==> config.mk <==
export PLATFORM = asap7
export DESIGN_NAME = lr_shift_stage
export DESIGN_NICKNAME = d
export VERILOG_FILES = /design/src/rtl/lr_shift_pkg.sv /design/src/rtl/lr_shift_core.sv /design/src/rtl/lr_shift_stage.sv
export SDC_FILE = /design/constraint.sdc
export NUM_CORES = 1
export LEC_CHECK = 0
export ABC_AREA = 1
export BUFFER_PORTS_ARGS = -buffer_cell BUFx2_ASAP7_75t_R
export CAP_MARGIN = 20
export CORE_MARGIN = 1.2
export CORE_UTILIZATION = 46
export CORNER = TC
export DETAILED_ROUTE_END_ITERATION = 7
export GPL_ROUTABILITY_DRIVEN = 0
export GPL_TIMING_DRIVEN = 0
export HOLD_SLACK_MARGIN = 15.0
export PLACE_DENSITY_LB_ADDON = 0.25
export SYNTH_ARGS = -nofsm -noshare
export SYNTH_HDL_FRONTEND = slang
export SYNTH_HIERARCHICAL = 1
export SYNTH_MINIMUM_KEEP_SIZE = 0
export SYNTH_SLANG_ARGS = --single-unit
==> constraint.sdc <==
# times in ps, capacitances in fF
create_clock -name clk -period 590 [get_ports clk]
set_clock_uncertainty 10 [all_clocks]
set_input_delay 118 -clock clk [delete_from_list [all_inputs] [get_ports clk]]
set_output_delay 118 -clock clk [all_outputs]
set_load 1 [all_outputs]
==> src/rtl/lr_shift_pkg.sv <==
// rtl/lr_shift_pkg.sv - shared state encoding, direction constants and clog2 for the shift stage
package lr_shift_pkg;

   function automatic int clog2(input int n);
      int r;
      r = 0;
      while ((1 << r) < n) r = r + 1;
      return r;
   endfunction

   localparam logic [1:0] LRS_EMPTY = 2'd0;
   localparam logic [1:0] LRS_ONE   = 2'd1;
   localparam logic [1:0] LRS_FULL  = 2'd2;

   localparam logic DIR_LEFT  = 1'b0;
   localparam logic DIR_RIGHT = 1'b1;

   typedef enum logic [1:0] {
      ST_EMPTY = LRS_EMPTY,
      ST_ONE   = LRS_ONE,
      ST_FULL  = LRS_FULL
   } lrs_state_e;

endpackage

==> src/rtl/lr_shift_core.sv <==
// rtl/lr_shift_core.sv - combinational logical left/right shift, with rotate under LR_SHIFT_ROTATE_EN
module lr_shift_core
   import lr_shift_pkg::*;
#(
   parameter int width = 8
) (
   input  logic [width-1:0]        iBits,
   input  logic [clog2(width)-1:0] shift,
   input  logic                    dir,
`ifdef LR_SHIFT_ROTATE_EN
   input  logic                    rot,
`endif
   output logic [width-1:0]        result
);

`ifdef LR_SHIFT_ROTATE_EN
   logic [2*width-1:0] dbl_l;
   logic [2*width-1:0] dbl_r;
`endif

   always_comb begin
      result = (dir == DIR_RIGHT) ? (iBits >> shift) : (iBits << shift);
`ifdef LR_SHIFT_ROTATE_EN
      // Shifting a doubled copy brings the wrapped bits in from the other half.
      dbl_l = {iBits, iBits} << shift;
      dbl_r = {iBits, iBits} >> shift;
      if (rot) begin
         result = (dir == DIR_LEFT) ? dbl_l[2*width-1:width] : dbl_r[width-1:0];
      end
`endif
   end

endmodule

==> src/rtl/lr_shift_stage.sv <==
// rtl/lr_shift_stage.sv - registered shift stage with one-entry skid buffer; rot port under LR_SHIFT_ROTATE_EN
module lr_shift_stage
   import lr_shift_pkg::*;
#(
   parameter int width = 8,
   parameter int CNT_W = 16
) (
   input  logic                    clk,
   input  logic                    rst_n,
   input  logic                    i_valid,
   output logic                    i_ready,
   input  logic [width-1:0]        iBits,
   input  logic [clog2(width)-1:0] shift,
   input  logic                    dir,
`ifdef LR_SHIFT_ROTATE_EN
   input  logic                    rot,
`endif
   output logic                    o_valid,
   input  logic                    o_ready,
   output logic [width-1:0]        oBits,
   output logic [CNT_W-1:0]        done_cnt
);

   lrs_state_e       state_q;
   logic [width-1:0] main_q;
   logic [width-1:0] skid_q;
   logic [width-1:0] shifted;
   logic             o_valid_q;
   logic             i_ready_q;
   logic [CNT_W-1:0] done_cnt_q;
   logic [CNT_W-1:0] done_cnt_d;
   logic             in_xfer;
   logic             out_xfer;

   lr_shift_core #(.width(width)) u_core (
      .iBits  (iBits),
      .shift  (shift),
      .dir    (dir),
`ifdef LR_SHIFT_ROTATE_EN
      .rot    (rot),
`endif
      .result (shifted)
   );

   always_comb begin
      in_xfer    = i_valid && i_ready_q;
      out_xfer   = o_valid_q && o_ready;
      done_cnt_d = out_xfer ? done_cnt_q + CNT_W'(1) : done_cnt_q;
   end

   // i_ready is registered so it never depends combinationally on o_ready.
   always_ff @(posedge clk or negedge rst_n) begin
      if (!rst_n) begin
         state_q    <= ST_EMPTY;
         main_q     <= '0;
         skid_q     <= '0;
         o_valid_q  <= 1'b0;
         i_ready_q  <= 1'b1;
         done_cnt_q <= '0;
      end else begin
         done_cnt_q <= done_cnt_d;
         case (state_q)
            ST_EMPTY: begin
               if (in_xfer) begin
                  main_q    <= shifted;
                  o_valid_q <= 1'b1;
                  state_q   <= ST_ONE;
               end
            end
            ST_ONE: begin
               if (in_xfer && out_xfer) begin
                  main_q <= shifted;
               end else if (in_xfer) begin
                  skid_q    <= shifted;
                  i_ready_q <= 1'b0;
                  state_q   <= ST_FULL;
               end else if (out_xfer) begin
                  o_valid_q <= 1'b0;
                  state_q   <= ST_EMPTY;
               end
            end
            ST_FULL: begin
               if (out_xfer) begin
                  main_q    <= skid_q;
                  i_ready_q <= 1'b1;
                  state_q   <= ST_ONE;
               end
            end
            default: begin
               state_q   <= ST_EMPTY;
               o_valid_q <= 1'b0;
               i_ready_q <= 1'b1;
            end
         endcase
      end
   end

   assign i_ready  = i_ready_q;
   assign o_valid  = o_valid_q;
   assign oBits    = main_q;
   assign done_cnt = done_cnt_q;

endmodule

==> metrics.cfg, run 1 <==
[routing]
m3_length_um=331
drtAntennaViolNets=0
m4_length_um=54
route.detailed.drc=0
drt_iter0_markers=32
wire_per_inst_um=1.44
drtPass1Iterations=3
dr_total_vias=2846
m2_length_um=297
wirelength_um=701
viasPerCell=5.83

[placement]
io_buffer_count=40
dp_hpwl_um=585

[yosys]
synthCells=336
syn_area_um2=43.2
synth_compound_area_share_pct=18.5
synth_cell_types=29
synth-simple-area-share_pct=35.8
synth_comb_area_leader=simple AND/OR/NAND/NOR gates
yosysWarnings=33
yosys.area_share.adder_pct=0
avgSynthCellArea_um2=0.129
synth_xor_area_share_pct=4.46
yosysSeqAreaShare_pct=31.6
ys_ff_latch=36

[setup_path]
end_kind=primary output
r2r_end=oBits[3]
worst_ep_required_time_ps=462
r2r_cells=6
reg2reg_from=state_q[1]
crit_arrival_ps=183
cp_max_fo=3
rrSetupSlack_ps=309
crit_path_start_kind=flop
crit_type=flop to primary output

[timing]
setup_tns_ps=0
hold_viol=0
finalSetupViolCount=0
tightestPinTransition_ps=159
rsz0062_at_grt=no
fmax_mhz=3220
relSlewSlack_pct=50.2
slew_violations=0
post-route-period-util_pct=52.7
min_period_ps=311

[clock_network]
cts_root_buf=BUFx2
htree_levels=2
cts_buffer_depth=2
cts_tree=built
clock_latency_ps=51
cts_sinks=36
cts_made_buffers=5
cts_setup_buffers=0
cts_resized=0
holdBufCountCts=0
path_clk_slew_ps=32

[power_and_ir_drop]
p_leak_nw=35.7
power_density_mw_per_mm2=6400
vdd_drop_max_uv=2110

[final_layout]
area_growth_pct=16.5
fin_util_pct=55.4
final_common_cell=NOR2x1
nNetsFinal=434
antenna_cells=0
drive_gt1_share_pct=26.3
final_cell_mix=52 x NOR2x1, 48 x INVx1, 46 x BUFx2

[die]
start_util_pct=47.5
pin_count=42
core-area_um2=90.8
die_h_um=12.1
dieArea_um2=146
die_x_um=12.1
placementRows=35

[global_route]
grt-ovfl-total=0
grt_use_total_pct=6.12
grt_pass1_vias=2679
grt_start_max_net_pins=37
grt_first_pass_wirelength_um=1230

[min_path]
min_from=oBits[2]
worstHoldPathType=flop to flop
whs_endpoint=oBits[2]
hold_path_depth=1

[status]
status=completed

[flow_run]
maxCapViolCount=0

layout make-up:
cell class              count  area, µm²
flip-flops and latches     36       13.6
tie cells                  36       1.57
clock buffers               7      0.642
inverters                  52       2.43
plain buffers              10       1.69
multi-input cells         237       25.4
fillers                   524       40.5
repair buffers             40       2.92
well taps                  70       2.04
worst max path at each step:
stage / from / end / slack (ps) / cells after the start
final: done_cnt[11] / done_cnt[11] / 279 / 2
after global routing: done_cnt[11] / done_cnt[11] / 270 / 2
after CTS: done_cnt[11] / done_cnt[11] / 277 / 2
after detailed placement: shift[0] / oBits[3] / 252 / 9
after global placement: shift[0] / oBits[3] / 254 / 9
after floorplan: shift[1] / oBits[2] / 284 / 10
worst max-delay path: stages (launching register included):
cell         delay [ps]
DFFASRHQNx1          77
INVx1                29
BUFx2                26
report_power, final:
group          internal, mW  switching [mW]
combinational        0.0736          0.0919
sequential           0.0932          0.0234
clock                0.0174          0.0225
total                 0.184           0.138
logic make-up (layout without fill, tap and decap cells):
logic type,count (synthesis),in the layout
AOI/OAI and AO/OA,74,74
xor gates and xnor gates,12,12
buffers and inverters,62,109
DFF,36,36
other,1,36
and+or+nand+nor,151,151
metrics by stage:
| step | worst slack, ps | hold slack [ps] | area [µm²] | power [mW] | instances |
|---|---|---|---|---|---|
| 2_1_floorplan | 284 | 44.7 | 44.7 | 0.254 | 371 |
| 3_3_place_gp | 254 | 46.6 | 49.7 | 0.284 | 481 |
| 3_5_place_dp | 252 | 47.0 | 49.7 | 0.285 | 481 |
| 4_1_cts | 277 | 44.9 | 50.3 | 0.325 | 488 |
| 5_1_grt | 270 | 47.0 | 50.3 | 0.336 | 488 |
| 6_report | 279 | 44.4 | 50.3 | 0.322 | 488 |
state kept, by name, summed over array words and instances (netlist names):
| signal | cells |
|---|---|
| i_ready | 1 |
| oBits | 8 |
| state_q | 2 |
| done_cnt | 16 |
| skid_q | 8 |
| o_valid | 1 |
routing by layer:
| layer | vias up | track usage [%] | share of wire [%] |
|---|---|---|---|
| M7 | - | 0 | 0 |
| M3 | 121 | 11.8 | 47 |
| M2 | 1530 | 15.3 | 42 |
| M1 | 1173 | - | - |
| M6 | 0 | 0 | 0 |
| M5 | 0 | 1.28 | 2.4 |
| M4 | 22 | 1.53 | 7.7 |
synthesized netlist by cell type:
cell | number | share of area [%]
BUFx12f | 3 | 1.8
OA21x2 | 2 | 0.47
NOR2x1 | 52 | 11
INVx5 | 1 | 0.24
BUFx3 | 2 | 0.41
INVx1 | 48 | 4.9
XOR2x2 | 12 | 4.5
NAND3x1 | 7 | 2.6
OR3x1 | 8 | 1.6
DFFASRHQNx1 | 36 | 32
AND4x1 | 2 | 0.47
NAND2x1 | 41 | 8.3
NOR2x2 | 7 | 2.4
AO21x2 | 1 | 0.24
NOR3x1 | 4 | 1.5
AND2x2 | 8 | 1.6
AO21x1 | 23 | 4.7
OAI21x1 | 23 | 6.2
OR2x2 | 2 | 0.41
TIEHIx1 | 1 | 0.10
INVx4 | 1 | 0.20
AOI21x1 | 23 | 6.2
BUFx6f | 5 | 1.7
INVx3 | 2 | 0.34
NAND2x2 | 12 | 4.1
AND2x4 | 5 | 1.7
AOI22x1 | 1 | 0.34
AOI211x1 | 1 | 0.41
AND3x1 | 3 | 0.61
No activity file was read; power rests on OpenSTA's default activity.
==> inputs of run 2 (changes only) <==
--- a/config.mk
+++ b/config.mk
@@ -5,7 +5,7 @@
 export SDC_FILE = /design/constraint.sdc
 export NUM_CORES = 1
 export LEC_CHECK = 0
-export ABC_AREA = 1
+export ABC_AREA = 0
 export BUFFER_PORTS_ARGS = -buffer_cell BUFx2_ASAP7_75t_R
 export CAP_MARGIN = 20
 export CORE_MARGIN = 1.2
==> constraint.sdc (replaced) <==
# times in ps, capacitances in fF
create_clock -name clk -period 320 [get_ports clk]
set_clock_uncertainty 10 [all_clocks]
set_input_delay 64 -clock clk [delete_from_list [all_inputs] [get_ports clk]]
set_output_delay 64 -clock clk [all_outputs]
set_load 1 [all_outputs]
==> metrics.cfg, run 2 <==
[setup_path]
slowest_delay_ps=74  ; -2 ps
worst_ep_required_time_ps=346  ; -116 ps
reg2reg_from=done_cnt[1]
cp-startpoint=done_cnt[1]
crit_arrival_ps=297  ; +114 ps
slowest_stage=DFFASRHQNx1
cp_max_fo=8  ; +5
end_kind=flop
crit_path_start_kind=flop
crit_type=flop to flop
crit_path_cell_trace=OR3x1 > OR4x1 > BUFx6f > OR5x1 > XNOR2x1

[clock_network]
cts_setup_buffers=0  ; unchanged
cts_root_buf=BUFx2
htree_levels=2  ; unchanged
cts_tree=built
cts_made_buffers=5  ; unchanged
cts_sinks=36  ; unchanged
cts_resized=0  ; unchanged
path_clk_slew_ps=35  ; +3 ps
holdBufCountCts=0  ; unchanged
clock_latency_ps=54  ; +2 ps
cts_buffer_depth=2  ; unchanged

[routing]
drt_iter0_markers=69  ; +120%
wirelength_um=683  ; -2.6%
drtAntennaViolNets=0  ; unchanged
drtPass1Iterations=3  ; unchanged
viasPerCell=6.56  ; +13%
wire_per_inst_um=1.61  ; +12%
route.detailed.drc=0  ; unchanged
dr_total_vias=2782  ; -2.2%

[die]
placementRows=32  ; -8.6%
dieArea_um2=128  ; -12%
die_x_um=11.3  ; -6.4%
pin_count=42  ; unchanged
core-area_um2=76.5  ; -16%
die_h_um=11.3  ; -6.4%
start_util_pct=47.8  ; +0.21 points

[final_layout]
drive_gt1_share_pct=31.9  ; +5.6 points
area_growth_pct=19.7
final_cell_mix=50 x BUFx2, 38 x INVx1, 36 x DFFASRHQNx1, 36 x TIEHIx1, 30 x AO21x1
nNetsFinal=375  ; -14%
largest_reg_flops=16  ; unchanged
multi_input_area_um2=19.5  ; -23%
register_area_um2=13.6  ; unchanged
nFillCells=458  ; -13%
final_common_cell=BUFx2
antenna_cells=0  ; unchanged

[global_route]
grt_start_max_net_pins=37  ; unchanged
grt_use_total_pct=6.99  ; +0.86 points
grt_pass1_vias=2643  ; -1.3%
grt-ovfl-total=0  ; unchanged
grt_first_pass_wirelength_um=1190  ; -3.8%

[yosys]
synth_common_cells=38 x INVx1, 36 x DFFASRHQNx1, 30 x AO21x1, 28 x AND3x1, 21 x OR4x1
synthCells=277  ; -18%
ys_ff_latch=36  ; unchanged
synth_cell_types=30  ; +3.4%
synth_top_area_share_pct=37.4  ; +5.8 points
synth.most_common_cell=INVx1
yosysSeqAreaShare_pct=37.4  ; +5.8 points
synth_area_leaders=DFFASRHQNx1 37%, AO21x1 7.2%, AND3x1 6.7%, OR4x1 5.9%, XNOR2x2 4.8%
synth_top_cell_by_area=DFFASRHQNx1
syn_area_um2=36.5  ; -15%
synth_ff_type=DFFASRHQNx1
yosysWarnings=33  ; unchanged
avgSynthCellArea_um2=0.132  ; +2.6%
ys_async_sr_fraction_pct=100  ; unchanged

[timing]
hold_viol=0  ; unchanged
post-route-period-util_pct=84.7
slew_violations=0  ; unchanged
layout_setup_ws_ps=48.8  ; -230 ps
min_period_ps=271
tightestPinTransition_ps=160  ; +0.0635 ps
fmax_mhz=3690
relSlewSlack_pct=50.1  ; about the same
setup_tns_ps=0  ; unchanged
rsz0062_at_grt=no
finalSetupViolCount=0  ; unchanged

[status]
status=completed

[placement]
io_buffer_count=40  ; unchanged
place_ws_ps=21.8  ; -230 ps
dp_hpwl_um=540  ; -7.7%

[flow_run]
maxCapViolCount=0  ; unchanged

[power_and_ir_drop]
p_leak_nw=30.5  ; -15%
vdd_drop_max_uv=4490  ; +110%
power_density_mw_per_mm2=14400  ; +120%

[min_path]
worstHoldPathType=primary input to asynchronous set/reset pin

[run 2: per-stage QoR]
stage | power (mW) | util, % | std cells | cell area (µm²) | hold WS, ps
after floorplan | 0.472 | - | 312 | 38.1 | 27.3
after global placement | 0.542 | 56.0 | 416 | 42.9 | 47.1
after detailed placement | 0.547 | 56.0 | 416 | 42.9 | 48.0
after CTS | 0.634 | 57.1 | 424 | 43.7 | 25.1
after global routing | 0.657 | 57.1 | 424 | 43.7 | 24.7
final | 0.629 | 57.1 | 424 | 43.7 | 22.5
[run 2: power by group]
part           internal (mW)  switching [mW]  leakage, nW
combinational          0.145           0.152         23.2
clock                 0.0440          0.0462         1.08
sequential             0.198          0.0438         6.24
total                  0.387           0.242         30.5
[run 2: worst paths after layout]
kind | to | slack [ps] | depth (start not counted)
min | done_cnt[11] | 23 | 1
max | done_cnt[15] | 49 | 5
min reg2reg | skid_q[3] | 46 | 1
max reg2reg | done_cnt[15] | 49 | 5
max in group asynchronous | i_ready | 204 | 1
min in group clk | state_q[1] | 42 | 3
[run 2: layer usage]
metal / up-vias / track usage [%] / wire length [µm]
M7: - / 0 / 0
M6: 0 / 0 / 0
M5: 0 / 2.38 / 28
M4: 28 / 2.14 / 69
M3: 164 / 13.9 / 329
M2: 1504 / 15.8 / 255
M1: 1086 / - / -
[run 2: layout make-up]
cell class / count / share of cell area [%]
buffer: 13 / 3.37
clock buffer: 7 / 1.77
clock inverter: 1 / 0.233
inverter: 41 / 4.30
multi-input combinational: 186 / 44.6
sequential: 36 / 31.2
tap: 64 / 4.27
tie: 36 / 3.60
timing repair buffer: 40 / 6.67
[run 2: cells by family after synthesis]
| logic type | synth area share (%) |
|---|---|
| AND/OR/NAND/NOR | 27.3 |
| AO/OA/AOI/OAI | 19.3 |
| buffers and inverters | 9.18 |
| flip-flops | 37.4 |
| XOR/XNOR | 6.74 |
| other | 0.120 |
[run 2: worst max-delay path, delay by kind of cell (launching register included)]
family	cells	cell delay [ps]
xor gates and xnor gates	1	14
buffers and inverters	1	23
DFF	1	74
and+or+nand+nor	3	131
